### src/rtl/bist_pkg.sv
// Shared BIST definitions: compactor FSM states and default polynomial/golden constants.
// The pattern generator uses this package as well.
package bist_pkg;

   typedef enum logic [1:0] {
      ST_IDLE  = 2'd0,
      ST_RUN   = 2'd1,
      ST_CHECK = 2'd2,
      ST_DONE  = 2'd3
   } misr_state_t;

   localparam logic [7:0] DEFAULT_POLY   = 8'h1D;
   localparam logic [7:0] DEFAULT_GOLDEN = 8'h00;

endpackage

### src/rtl/misr_core.sv
// Galois-style multiple-input signature register with load and enable.
// The register value goes directly to sig_out.
module misr_core #(
   parameter int               WIDTH = 8,
   parameter logic [WIDTH-1:0] POLY  = {WIDTH{1'b0}}
) (
   input  logic             clk,
   input  logic             reset,
   input  logic             load,
   input  logic [WIDTH-1:0] seed,
   input  logic             enable,
   input  logic [WIDTH-1:0] data_in,
   output logic [WIDTH-1:0] sig_out
);

   logic [WIDTH-1:0] sig_r;
   logic [WIDTH-1:0] fb_s;
   logic [WIDTH-1:0] sig_nxt_s;

   // feedback taps apply only when the bit shifted out is set
   always_comb begin
      if (sig_r[WIDTH-1]) begin
         fb_s = POLY;
      end else begin
         fb_s = {WIDTH{1'b0}};
      end
      sig_nxt_s = {sig_r[WIDTH-2:0], 1'b0} ^ fb_s ^ data_in;
   end

   // signature register: reset and load take the seed, enable compacts one word
   always_ff @(posedge clk) begin
      if (reset) begin
         sig_r <= seed;
      end else if (load) begin
         sig_r <= seed;
      end else if (enable) begin
         sig_r <= sig_nxt_s;
      end else begin
         sig_r <= sig_r;
      end
   end

   assign sig_out = sig_r;

endmodule

### src/rtl/misr_compactor.sv
// Response compactor: session FSM and word counter around misr_core.
// The final signature is compared with GOLDEN.
module misr_compactor
   import bist_pkg::*;
#(
   parameter int               WIDTH    = 8,
   parameter logic [WIDTH-1:0] POLY     = WIDTH'(DEFAULT_POLY),
   parameter logic [WIDTH-1:0] SEED     = {WIDTH{1'b0}},
   parameter int               PATTERNS = 255,
   parameter logic [WIDTH-1:0] GOLDEN   = WIDTH'(DEFAULT_GOLDEN)
) (
   input  logic             clk,
   input  logic             reset,
   input  logic             start,
   input  logic             resp_valid,
   input  logic [WIDTH-1:0] resp_data,
   output logic             busy,
   output logic             done,
   output logic             pass,
   output logic [WIDTH-1:0] signature
);

   localparam int             CW       = $clog2(PATTERNS + 1);
   localparam logic [CW-1:0] LAST_CNT = CW'(PATTERNS - 1);

   misr_state_t   state_r;
   misr_state_t   state_nxt_s;
   logic [CW-1:0] cnt_r;
   logic          busy_r;
   logic          done_r;
   logic          pass_r;
   logic          busy_nxt_s;
   logic          done_nxt_s;
   logic          load_s;
   logic          enable_s;
   logic          last_s;
   logic [WIDTH-1:0] sig_s;

   assign load_s   = start && ((state_r == ST_IDLE) || (state_r == ST_DONE));
   assign enable_s = resp_valid && (state_r == ST_RUN);
   assign last_s   = (cnt_r == LAST_CNT);

   misr_core #(
      .WIDTH (WIDTH),
      .POLY  (POLY)
   ) u_core (
      .clk     (clk),
      .reset   (reset),
      .load    (load_s),
      .seed    (SEED),
      .enable  (enable_s),
      .data_in (resp_data),
      .sig_out (sig_s)
   );

   // state register with registered busy/done flags
   always_ff @(posedge clk) begin
      if (reset) begin
         state_r <= ST_IDLE;
         busy_r  <= 1'b0;
         done_r  <= 1'b0;
      end else begin
         state_r <= state_nxt_s;
         busy_r  <= busy_nxt_s;
         done_r  <= done_nxt_s;
      end
   end

   // next-state logic
   always_comb begin
      state_nxt_s = state_r;
      case (state_r)
         ST_IDLE: begin
            if (start) state_nxt_s = ST_RUN;
            else       state_nxt_s = ST_IDLE;
         end
         ST_RUN: begin
            if (enable_s && last_s) state_nxt_s = ST_CHECK;
            else                    state_nxt_s = ST_RUN;
         end
         ST_CHECK: state_nxt_s = ST_DONE;
         ST_DONE: begin
            if (start) state_nxt_s = ST_RUN;
            else       state_nxt_s = ST_DONE;
         end
         default: state_nxt_s = ST_IDLE;
      endcase
   end

   // flag decode from the upcoming state so the flags line up with state_r
   always_comb begin
      busy_nxt_s = 1'b0;
      done_nxt_s = 1'b0;
      case (state_nxt_s)
         ST_RUN:   busy_nxt_s = 1'b1;
         ST_CHECK: busy_nxt_s = 1'b1;
         ST_DONE:  done_nxt_s = 1'b1;
         default: begin
            busy_nxt_s = 1'b0;
            done_nxt_s = 1'b0;
         end
      endcase
   end

   // accepted-word counter; stops at PATTERNS because RUN is left on the last word
   always_ff @(posedge clk) begin
      if (reset) begin
         cnt_r <= {CW{1'b0}};
      end else if (load_s) begin
         cnt_r <= {CW{1'b0}};
      end else if (enable_s) begin
         cnt_r <= cnt_r + CW'(1);
      end else begin
         cnt_r <= cnt_r;
      end
   end

   // verdict captured in CHECK, held through DONE
   always_ff @(posedge clk) begin
      if (reset) begin
         pass_r <= 1'b0;
      end else if (load_s) begin
         pass_r <= 1'b0;
      end else if (state_r == ST_CHECK) begin
         pass_r <= (sig_s == GOLDEN);
      end else begin
         pass_r <= pass_r;
      end
   end

   assign busy      = busy_r;
   assign done      = done_r;
   assign pass      = pass_r;
   assign signature = sig_s;

endmodule

### config.mk
export PLATFORM = ihp-sg13g2
export DESIGN_NAME = misr_compactor
export DESIGN_NICKNAME = d
export VERILOG_FILES = /design/src/rtl/bist_pkg.sv /design/src/rtl/misr_core.sv /design/src/rtl/misr_compactor.sv
export SDC_FILE = /design/constraint.sdc
export NUM_CORES = 1
export LEC_CHECK = 0
export BUFFER_PORTS_ARGS = -buffer_cell sg13g2_buf_2
export CORE_MARGIN = 22
export CORE_UTILIZATION = 45
export CTS_CLUSTER_SIZE = 6
export DETAILED_ROUTE_END_ITERATION = 16
export PLACE_DENSITY = 0.81
export SYNTH_ARGS = -nofsm -noshare
export SYNTH_HDL_FRONTEND = slang
export SYNTH_SLANG_ARGS = --single-unit
### constraint.sdc
create_clock -name clk -period 0.8 [get_ports clk]
set_input_delay 0.04 -clock clk [delete_from_list [all_inputs] [get_ports clk]]
set_output_delay 0.04 -clock clk [all_outputs]
set_load 0.01 [all_outputs]
# Yosys cells after proc, flatten, opt, wreduce, memory -nomap -nowiden
# Cells that the tools add are included.
[classes]
addsub = 1
multipliers = 0
n_div = 0
n_lt_le_gt_ge = 0
n_eq_ne = 7
n_shift = 0
n_mux = 7
bitwise_logic = 2
n_reduce_logical = 8
[ops]
columns = ["operator", "n"]
rows = [
  ["8-bit by 1-bit adder with 8-bit output (second input constant)", 1],
  ["2-bit equality test (second input constant)", 4],
  ["8-bit equality test (second input constant)", 1],
  ["8-bit logical NOT", 1],
  ["2-bit case mux with 4 select lines", 1],
  ["8-bit by 5-bit XOR with 8-bit output", 1],
  ["8-bit XOR", 1],
  ["5-bit 2-to-1 mux", 1],
  ["2-bit by 1-bit equality test with 1-bit output (second input constant)", 2],
  ["2-bit 2-to-1 mux", 2],
  ["2-bit OR reduction", 2],
  ["1-bit logical AND", 3],
  ["1-bit 2-to-1 mux", 3],
  ["2-bit logical NOT", 1],
  ["1-bit logical OR", 1],
]
[word_totals]
ff_bits = 21
latchBits = 0
mem_bits_rw = 0
rom_bits = 0
in_bits = 12
output_inout_bits = 11
elab_cells = 31
mem_count = 0

# Logic depth before layout (Yosys ltp)
# Gate-level depths: netlist of run 1.
[logic_depth]
word_depth = 8
depth_mapped = 6
ltp_nobuf = 4

# Modules after synthesis
# From an unflattened synthesis of run 1, not the netlist that was laid out.
[hier_totals]
hier_cells = 125
hier_area_um2 = 2228.1
[modules_own_cells]
columns = ["mod", "instances", "cells_each", "area_each_um2", "seq_area_each_um2"]
rows = [
  ["misr_compactor", 1, 70, 1251.9, 636.9],
  ["misr_core", 1, 55, 976.1, 391.9],
]

# Least setup slack after synthesis of run 1
# No wires, ideal clock.
[synth_timing]
path_kind = "register to register"
startpoint = "reg state_r[0]"
endpoint = "reg state_r[1]"
setup_ns = 0.117
t_arrival_ns = 0.782
t_required_ns = 0.683
slack_ns = -0.099
stages_incl_launch_ff = 6
path_buffers = 2
period_less_slack_ns = 0.899
path_cell_list = "dfrbpq_1 > nand3b_1 > buf_4 > buf_4 > nor4_2 > a21o_1"
[synth_between]
elab_chain_cells = 5
elab_cells_between_ends = 8
classes_between = "eq/ne: 3; mux: 2; reduce/logical: 3"
[synth_lines]
columns = ["item", "line_no", "source"]
rows = [
  ["start: declaration", "misr_compactor.sv:26", "misr_state_t state_r;"],
  ["start signal: assignment", "misr_compactor.sv:63", "state_r <= state_nxt_s;"],
  ["2-bit by 1-bit equality test with 1-bit output", "misr_compactor.sv:40, misr_compactor.sv:72", ""],
  ["1-bit logical AND", "misr_compactor.sv:40", "assign enable_s = resp_valid && (state_r == ST_RUN);"],
  ["1-bit logical AND", "misr_compactor.sv:78", "if (enable_s && last_s) state_nxt_s = ST_CHECK;"],
  ["2-bit 2-to-1 mux", "misr_compactor.sv:78", ""],
  ["2-bit case mux with 4 select lines (*)", "misr_compactor.sv:72", "case (state_r)"],
]
# Every way passes the cells marked *; elsewhere a longest branch is shown, timed or not.
# A chain may end at the register's enable or synchronous reset.

# Worst setup path after layout of run 1
[layout_timing]
startpoint = "reg state_r[1]"
endpoint = "reg cnt_r[7]"
[layout_between]
elab_chain_cells = 4
elab_cells_between_ends = 7
classes_between = "eq/ne: 2; reduce/logical: 5"
[layout_lines]
columns = ["item", "line_no", "source"]
rows = [
  ["2-bit equality test / 2-bit logical NOT (equally long branches)", "misr_compactor.sv:39", "assign load_s = start && ((state_r == ST_IDLE) || (state_r == ST_DONE));"],
  ["1-bit logical OR", "misr_compactor.sv:39", ""],
  ["1-bit logical AND", "misr_compactor.sv:39", ""],
  ["2-bit OR reduction (no source line)", "n/a", ""],
  ["end signal: assignment", "misr_compactor.sv:108", "cnt_r <= {CW{1'b0}};"],
  ["end signal: assignment", "misr_compactor.sv:110", "cnt_r <= {CW{1'b0}};"],
  ["end signal: assignment", "misr_compactor.sv:112", "cnt_r <= cnt_r + CW'(1);"],
  ["end: declaration", "misr_compactor.sv:28", "logic [CW-1:0] cnt_r;"],
]
# Parallel ways exist; a longest one is shown, timed or not.

==> flow_summary_export.csv, run 1 <==
group,metric,value,unit
logic_synthesis,muxShareOfSynthArea,0,%
die,die_w,110,µm
place,place_hpwl,2.87,mm
logic_synthesis,synth.cell_area,1960,µm²
logic_synthesis,synth_simple_gate_area_share,21.5,%
die,boundaryPins,23,
grt,grt_overflow,0,
critical_path,path_buf_inv,2,
logic_synthesis,ys_seq_elements,21,
sta,fin_crit,0.929,ns
worst_hold_path,hold_class,"primary input to flop",
critical_path,worstPathArrival,1.01,ns
route,vias,944,
route,via_per_inst,5.08,
grt,grt_pass1_vias,981,
logic_synthesis,synth_xor_area_share,14.1,%
final_layout,antenna_cells,0,
power_and_ir_drop,ir_drop,4.02,mV
sta,relSlewSlack,91.4,%
die,start_util,46.4,%
place,gp_congestion,0.529,
logic_synthesis,seq_area_frac_synth,52.5,%
logic_synthesis,synth_most_common_cell,"dfrbpq_1",
route,first_pass_iters,4,
logic_synthesis,synth_comb_area_leader,"simple AND/OR/NAND/NOR gates",
logic_synthesis,yosysTopAreaCell,"dfrbpq_1",
logic_synthesis,netlist_top_cells_count,"dfrbpq_1, nor2_1, xnor2_1, a21oi_1, nand2_1",
route,ant_nets,0,
route,totalWireLength,3.86,mm
clock_network,cts_tree,"built",
critical_path,r2r-start,"state_r[1]",
logic_synthesis,yosysWarningCount,1,
die,n_tap_cell,0,
die,dieArea,12100,µm²
logic_synthesis,syn_area_per_cell,17.3,µm²
clock_network,cts_buffers,5,
sta,slew_violations,0,
route,drtIter0Drc,51,
sta,clock.fmax,1.08,GHz
final_layout,seqCellArea,1040,µm²
die,row_count,17,
clock_network,clkLatencyLatePin,0.20,ns
critical_path,crit_fanout,5,
flow_run,maxCapViolations,0,
critical_path,start_kind,"flop",
final_layout,fin_nets,197,
clock_network,cts_sinks,21,
critical_path,path_cells,"buf_2 > xnor2_1 > and2_1 > or2_2 > buf_8 > nor2_1",
route,wl_per_cell,20.7,µm
power_and_ir_drop,total_power,2.04,mW
clock_network,clock_path_buffers,2,
sta,hold-worst-slack,0.0532,ns
logic_synthesis,synth_top_area_share,52.5,%
worst_hold_path,hold_path_depth,3,
final_layout,syn2layout_area_growth,42.8,%
status,violations,"setup timing",
grt,grt_usage,4.60,%
critical_path,path_delay_family,"simple AND/OR/NAND/NOR gates",
final_layout,multiInputGateArea,905,µm²
logic_synthesis,ys_top_cells_by_area,"dfrbpq_1, xnor2_1, nor2_1, a21oi_1, o21ai_1",
sta,fin_skew,0.00747,ns
power_and_ir_drop,cellPowerDensity,731,nW/µm²
logic_synthesis,synth_compound_area_share,6.67,%
logic_synthesis,synth_ff_type,"dfrbpq_1",
critical_path,slowest_delay,0.20,ns
final_layout,n_fill_cell,204,
sta,worstMarginPinSlew,0.217,ns
critical_path,r2r_end,"cnt_r[7]",
clock_network,ctsRootBufferMaster,"buf_2",
critical_path,crit_required,0.88,ns
power_and_ir_drop,p_leak,108,nW
sta,drv_fanout,0,
critical_path,critical_path_class,"flop to flop",
logic_synthesis,synthCells,113,
route,drc,0,
critical_path,ff2ff_setup_slack,-0.13,ns
sta,rsz0062_at_grt,"true",
critical_path,critPathCaptureType,"flop",
final_layout,drive_gt1_share,33.3,%
sta,setup_tns,-2.08,ns
sta,worst_slack,-0.129,ns
sta,setup_viol,19,
critical_path,reg2regPathDepth,6,
die,die-height,110,µm
sta,fin_crit_sh,116,%
sta,hold_violations,0,
die,core,4230,µm²
worst_hold_path,hold_end,"busy",
clock_network,clk_pin_slew_worst_paths,0.07,ns
clock_network,htree_levels,2,
place,io_buffers,22,
grt,grt_max_degree,9,
grt,grt_pass1_wl,6.06,mm
grt,antenna_found_initial,0,
critical_path,slowest_stage,"dfrbpq_2",
logic_synthesis,yosys.cell_types.count,23,
worst_hold_path,worstHoldStart,"start",
status,status,"complete, but fails checks",
metrics by stage:
stage                     std cells  utilization [%]  instance area, µm²  worst slack [ns]
final                           186             66.2                2800            -0.129
after CTS                       186             63.6                2690           -0.0952
after global placement          173             59.2                2500           -0.0786
after global routing            186             66.2                2800            -0.212
after detailed placement        173             59.2                2500            -0.134
after floorplan                 133                -                2180           -0.0315
state kept, by name, summed over array words and instances (netlist names):
signal,count
u_core.sig_out,8
state_r,2
cnt_r,8
busy,1
pass,1
done,1
cells in the final DEF (no fill, tap or decap):
cell type      instances
nor2_2                 7
a21o_1                 1
xor2_1                 3
inv_1                  9
nor2_1                12
and2_1                 1
buf_2                 30
buf_8                  3
dfrbpq_2               4
a21oi_1                7
nor4_2                 4
dfrbpq_1              17
nand2_1                5
dlygate4sd3_1          1
nand2_2                2
nor2b_1                1
tiehi                 21
buf_1                 16
nor3_2                 3
nor2b_2                2
nand3b_1               1
nor4_1                 2
nand4_1                2
buf_16                 3
or2_2                  1
buf_4                  3
and3_1                 1
nor3_1                 2
o21ai_1                6
xnor2_1               16
tightest hold or removal path, stage by stage:
cell and delay [ns]:
buf_2 0.08, nand2_1 0.05, a21oi_1 0.05
worst max path at each step:
stage / cells after the start / endpoint / slack, ns / from
after global placement: 7 / u_core.sig_out[2] / -0.08 / state_r[1]
after CTS: 6 / cnt_r[3] / -0.1 / state_r[1]
final: 6 / cnt_r[7] / -0.13 / state_r[1]
after floorplan: 4 / cnt_r[7] / -0.03 / cnt_r[2]
after detailed placement: 7 / u_core.sig_out[2] / -0.13 / state_r[1]
after global routing: 6 / cnt_r[6] / -0.21 / state_r[1]
power by group:
part,switching (mW),internal (mW)
combinational,0.105,0.122
clock,0.239,0.136
sequential,0.00905,1.43
total,0.353,1.69
repair_timing:
| item | CTS | global route |
|---|---|---|
| gates resized for setup | 9 | 16 |
| setup buffers | 4 | 0 |
| pin swaps | 2 | 1 |
| setup endpoints to repair | 18 | 19 |
| hold buffers | 1 | 0 |
| endpoints found under the hold margin | 2 | 0 |
logic make-up (layout without fill, tap and decap cells):
kind of cell / count (synthesis) / after routing
flip-flops: 21 / 21
AO/OA/AOI/OAI: 14 / 14
XOR/XNOR: 19 / 19
AND/OR/NAND/NOR: 46 / 46
other: 1 / 21
buffers and inverters: 12 / 65
per-layer routing:
| layer | track usage (%) | wire [µm] | up-vias | part of all wire, % |
|---|---|---|---|---|
| Metal3 | 6.52 | 1460 | 14 | 38 |
| Metal5 | 0 | 0 | - | 0 |
| Metal1 | - | - | 509 | - |
| Metal2 | 12.7 | 2300 | 421 | 60 |
| Metal4 | 0 | 96 | 0 | 2.5 |
final cells by class:
| type | count | share of cell area (%) |
|---|---|---|
| clock buffer | 5 | 1.62 |
| clock inverter | 3 | 0.584 |
| inverter | 6 | 1.17 |
| multi-input combinational | 79 | 32.4 |
| sequential | 21 | 37.0 |
| tie | 21 | 5.45 |
| timing repair buffer | 51 | 21.8 |
Note: power is estimated with default switching activity, not from simulation.
==> run 2: changes to the inputs <==
--- a/config.mk
+++ b/config.mk
@@ -10,7 +10,7 @@
 export CORE_UTILIZATION = 45
 export CTS_CLUSTER_SIZE = 6
 export DETAILED_ROUTE_END_ITERATION = 16
-export PLACE_DENSITY = 0.81
+export PLACE_DENSITY = 0.74
 export SYNTH_ARGS = -nofsm -noshare
 export SYNTH_HDL_FRONTEND = slang
 export SYNTH_SLANG_ARGS = --single-unit
==> run 2 against run 1 <==
The flow still finishes with violations (setup timing); sequential share of layout area rose by 0.16 points; final cell count rose by 1.1%; utilization fell by 0.17 points; global-route usage fell by 0.27 points; sequential cell count did not move; die area did not move; sequential power barely moved; non-clock buffer count rose by 2; count of clock-buffer cells in the layout did not move; via count fell by 5.0%; register-to-register slack improved by 0.04 ns.
==> flow_summary_export.csv, run 2 (synthesis results as in run 1) <==
group,metric,value,unit
status,status,"complete, but fails checks",
status,violations,"setup timing",
die,die-height,110,µm
grt,antenna_found_initial,0,
critical_path,worstPathArrival,0.97,ns
die,core,4230,µm²
worst_hold_path,hold_class,"primary input to flop",
clock_network,htree_levels,2,
final_layout,final_common_cell,"buf_2",
critical_path,crit_fanout,8,
critical_path,path_cells,"nand3b_1 > buf_4 > nor4_2 > xnor2_1 > nor2_2",
power_and_ir_drop,total_power,2.03,mW
grt,grt_pass1_wl,5.62,mm
die,n_tap_cell,0,
place,gp_congestion,0.523,
sta,slew_violations,0,
critical_path,ff2ff_setup_slack,-0.09,ns
route,first_pass_iters,4,
final_layout,final_util,66.0,%
power_and_ir_drop,clkPwrFrac,18.1,%
place,placed_cell_area,2510,µm²
clock_network,clock_path_buffers,2,
grt,grt_overflow,0,
power_and_ir_drop,combPwrFrac,10.7,%
route,via_per_inst,4.77,
die,boundaryPins,23,
die,start_util,46.4,%
final_layout,drive_gt1_share,34.6,%
sta,hold-worst-slack,0.0668,ns
place,post-place-ws,-0.0659,ns
clock_network,clk_pin_slew_worst_paths,0.07,ns
route,drtIter0Drc,54,
power_and_ir_drop,cellInternalPower,1.68,mW
sta,fin_skew,0.0114,ns
place,io_buffers,22,
sta,fin_crit_sh,111,%
die,dieArea,12100,µm²
final_layout,fin_nets,199,
clock_network,ctsRootBufferMaster,"buf_2",
place,place_hpwl,2.71,mm
route,vias,897,
power_and_ir_drop,power_frac_seq,71.2,%
sta,fin_crit,0.886,ns
die,die_w,110,µm
critical_path,slowest_stage,"dfrbpq_2",
critical_path,slowest_delay,0.21,ns
clock_network,cts_sinks,21,
clock_network,cts_buffers,5,
route,wl_per_cell,19.4,µm
power_and_ir_drop,p_switching,0.342,mW
sta,setup_viol,19,
place,dp_cells,173,
sta,setup_tns,-1.07,ns
sta,rsz0062_at_grt,"true",
sta,worst_slack,-0.0862,ns
sta,hold_violations,0,
critical_path,crit_required,0.88,ns
flow_run,maxCapViolations,0,
sta,relSlewSlack,94.4,%
critical_path,start_kind,"flop",
sta,clock.fmax,1.13,GHz
route,totalWireLength,3.64,mm
critical_path,critPathCaptureType,"flop",
clock_network,clkLatencyLatePin,0.20,ns
die,row_count,17,
final_layout,final_cell_mix,"buf_2, tiehi, buf_1, xnor2_1, dfrbpq_1",
grt,grt_usage,4.32,%
critical_path,critical_path_class,"flop to flop",
power_and_ir_drop,cellPowerDensity,726,nW/µm²
final_layout,finish.instance_area,2790,µm²
final_layout,antenna_cells,0,
sta,drv_fanout,0,
power_and_ir_drop,ir_drop,18.2,mV
final_layout,n_fill_cell,212,
grt,grt_pass1_vias,906,
grt,grt_max_degree,9,
clock_network,cts_tree,"built",
sta,worstMarginPinSlew,0.141,ns
route,ant_nets,0,
power_and_ir_drop,power.share.switching,16.9,%
final_layout,finalNonFillerCells,188,
power_and_ir_drop,p_leak,106,nW
route,drc,0,
final_layout,syn2layout_area_growth,42.4,%
## run 2: changes by cell type in the layout (fill, tap and decap cells not counted), sizes merged
| cell | previous run | this run |
|---|---|---|
| buf | 55 | 57 |
## run 2: critical path: cells and delay by family, from the launching register on
family | cells | cell delay, ns
xor gates and xnor gates | 1 | 0.15
DFF | 1 | 0.21
buffers and inverters | 1 | 0.12
and+or+nand+nor | 3 | 0.29
## run 2: power by group through the flow
stage	Sequential (mW)	Clock (mW)	Combinational (mW)
after CTS	1.44	0.380	0.201
after floorplan	1.47	0	0.109
after detailed placement	1.47	0	0.170
after global routing	1.44	0.422	0.233
final	1.44	0.366	0.217
after global placement	1.47	0	0.165
## run 2: final timing paths
check,startpoint,to,cells after the start
worst max-delay path,state_r[1],cnt_r[4],5
worst min-delay path,start,busy,3
worst max register to register,state_r[1],cnt_r[4],5
worst min register to register,pass,pass,2
## run 2: area by class of cell
class	count	area, µm²	share of cell area, %
Sequential cell	21	1040	37.2
Multi-Input combinational cell	79	931	33.4
Timing Repair Buffer	53	575	20.6
Tie cell	21	152	5.46
Clock buffer	5	45.4	1.63
Inverter	6	32.7	1.17
Clock inverter	3	16.3	0.585
## run 2: routing by layer
| layer | vias up | wire (µm) | GRT usage (%) |
|---|---|---|---|
| Metal1 | 515 | - | - |
| Metal2 | 374 | 2150 | 11.5 |
| Metal3 | 8 | 1460 | 6.49 |
| Metal4 | 0 | 28 | 0 |
| Metal5 | - | 0 | 0 |
## run 2: timing repair
action | in CTS | in global routing
resized for setup | 17 | 8
setup endpoints to repair | 18 | 19
hold endpoints to repair | 2 | 0
hold buffers | 1 | 0
setup buffers | 3 | 3
pin swaps | 9 | 13
==> run 3: changes to the inputs <==
--- a/config.mk
+++ b/config.mk
@@ -10,7 +10,7 @@
 export CORE_UTILIZATION = 45
 export CTS_CLUSTER_SIZE = 6
 export DETAILED_ROUTE_END_ITERATION = 16
-export PLACE_DENSITY = 0.74
+export PLACE_DENSITY = 0.71
 export SYNTH_ARGS = -nofsm -noshare
 export SYNTH_HDL_FRONTEND = slang
 export SYNTH_SLANG_ARGS = --single-unit
==> constraint.sdc (replaced) <==
create_clock -name clk -period 1 [get_ports clk]
set_input_delay 0.05 -clock clk [delete_from_list [all_inputs] [get_ports clk]]
set_output_delay 0.05 -clock clk [all_outputs]
set_load 0.01 [all_outputs]
==> run 3 against run 2 <==
The run now ends clean; utilization shrank 8.0 points; count of clock-buffer cells in the layout is the same; fmax shrank 3.1%; worst hold slack lost 0.0025 ns; via count shrank 7.7%; die area is the same; clock skew shrank 0.0042 ns; wire length shrank 16%; design area shrank 12%; critical endpoint is now cnt_r[7].
==> flow_summary_export.csv, run 3 (synthesis results as in run 1) <==
group,metric,value,unit
clock_network,clk_pin_slew_worst_paths,0.07,ns
die,boundaryPins,23,
sta,setup_tns,0,ns
die,dieArea,12100,µm²
final_layout,multiInputGateArea,846,µm²
power_and_ir_drop,power.share.switching,16.2,%
critical_path,ff2ff_setup_slack,0.09,ns
critical_path,critical_path_class,"flop to flop",
route,wl_metal3,1.35,mm
power_and_ir_drop,combPwrFrac,7.8,%
grt,grt_max_degree,9,
place,place_hpwl,2.40,mm
clock_network,htree_levels,2,
clock_network,ctsRootBufferMaster,"buf_2",
route,drtIter0Drc,24,
route,totalWireLength,3.07,mm
die,die-height,110,µm
sta,fin_crit,0.914,ns
power_and_ir_drop,power_frac_seq,73.6,%
worst_hold_path,hold_path_depth,3,
clock_network,postCtsSetupRepairBufs,0,
sta,rsz0062_at_grt,"false",
route,vias,828,
final_layout,final_common_cell,"buf_2",
final_layout,final_cell_mix,"buf_2, tiehi, nor2_1, dfrbpq_1, xnor2_1",
clock_network,clock_path_buffers,2,
clock_network,cts_sinks,21,
grt,antenna_found_initial,0,
critical_path,reg2regPathDepth,5,
power_and_ir_drop,cellInternalPower,1.32,mW
sta,fin_crit_sh,91.4,%
sta,worstMarginPinSlew,0.188,ns
die,die_w,110,µm
sta,relSlewSlack,92.5,%
sta,setup_viol,0,
final_layout,drive_gt1_share,22.0,%
worst_hold_path,hold_end,"busy",
route,drc,0,
die,start_util,46.4,%
worst_hold_path,worstHoldStart,"start",
final_layout,syn2layout_area_growth,25.2,%
final_layout,antenna_cells,0,
critical_path,start_kind,"flop",
grt,grt_usage,3.84,%
route,via_per_inst,4.93,
clock_network,cts_buffers,5,
critical_path,crit_required,1.08,ns
final_layout,n_fill_cell,245,
route,first_pass_iters,4,
critical_path,crit_fanout,4,
sta,clock.fmax,1.09,GHz
route,dr_wl_metal4,17,µm
worst_hold_path,hold_class,"primary input to flop",
power_and_ir_drop,cellPowerDensity,640,nW/µm²
sta,hold-worst-slack,0.0643,ns
critical_path,critPathCaptureType,"flop",
flow_run,maxCapViolations,0,
critical_path,r2r_end,"cnt_r[7]",
critical_path,r2r-start,"cnt_r[1]",
clock_network,cts_tree,"built",
status,status,"complete, no violations",
final_layout,fin_nets,179,
sta,hold_violations,0,
power_and_ir_drop,p_switching,0.254,mW
sta,fin_skew,0.00720,ns
sta,slew_violations,0,
die,core,4230,µm²
power_and_ir_drop,p_leak,119,nW
clock_network,clkLatencyLatePin,0.20,ns
final_layout,seqCellArea,1030,µm²
route,drt-metal2-wl,1.70,mm
grt,grt_pass1_wl,5.03,mm
power_and_ir_drop,ir_drop,6.08,mV
grt,grt_pass1_vias,885,
die,n_tap_cell,0,
sta,drv_fanout,0,
die,row_count,17,
place,gp_congestion,0.540,
route,ant_nets,0,
power_and_ir_drop,clkPwrFrac,18.5,%
critical_path,worstPathArrival,1.00,ns
route,wl_per_cell,18.3,µm
place,io_buffers,22,
grt,grt_overflow,0,
run 3: worst max path at each step:
stage | startpoint | endpoint | slack [ns] | depth (start not counted)
after floorplan | state_r[0] | state_r[1] | 0.10 | 5
after global placement | state_r[1] | u_core.sig_out[5] | 0.09 | 7
after detailed placement | state_r[1] | cnt_r[4] | 0.05 | 5
after CTS | state_r[1] | u_core.sig_out[5] | 0.02 | 7
after global routing | cnt_r[2] | cnt_r[7] | 0.001 | 5
final | cnt_r[1] | cnt_r[7] | 0.09 | 5
run 3: final cells by class:
type / count / share of cell area [%]
Sequential cell: 21 / 42.1
Inverter: 6 / 1.33
Clock buffer: 5 / 1.85
Tie cell: 21 / 6.21
Timing Repair Buffer: 33 / 13.4
Multi-Input combinational cell: 79 / 34.5
Clock inverter: 3 / 0.666
run 3: power groups by stage:
stage	clock network, mW	registers [mW]	logic, mW
after floorplan	0	1.18	0.0721
after global placement	0	1.18	0.113
after detailed placement	0	1.18	0.114
after CTS	0.303	1.15	0.118
after global routing	0.339	1.15	0.137
final	0.291	1.16	0.123
run 3: repair_timing:
action,CTS,global route
endpoints found under the hold margin,2,0
resized for setup,0,7
hold buffers,1,0
setup endpoints to repair,0,5
run 3: critical path, cell delays in order, from the launching register on:
cell      delay (ns)
dfrbpq_1        0.23
nand4_1         0.12
buf_1           0.12
nor4_2          0.17
xnor2_1         0.13
nor2_1          0.04
run 3: per-layer routing:
| metal | track usage (%) | share of wire [%] |
|---|---|---|
| Metal5 | 0 | 0 |
| Metal3 | 6.19 | 44 |
| Metal4 | 0 | 0.55 |
| Metal2 | 9.62 | 55 |
run 3: per-stage QoR:
stage                     power (mW)  cells  cell area [µm²]  utilization (%)  setup slack (ns)
after floorplan                 1.25    133             2100                -             0.101
after global placement          1.29    159             2330             55.2            0.0851
after detailed placement        1.29    159             2330             55.2            0.0543
after CTS                       1.58    168             2410             57.0            0.0212
after global routing            1.63    168             2450             58.1           0.00111
final                           1.57    168             2450             58.1            0.0856
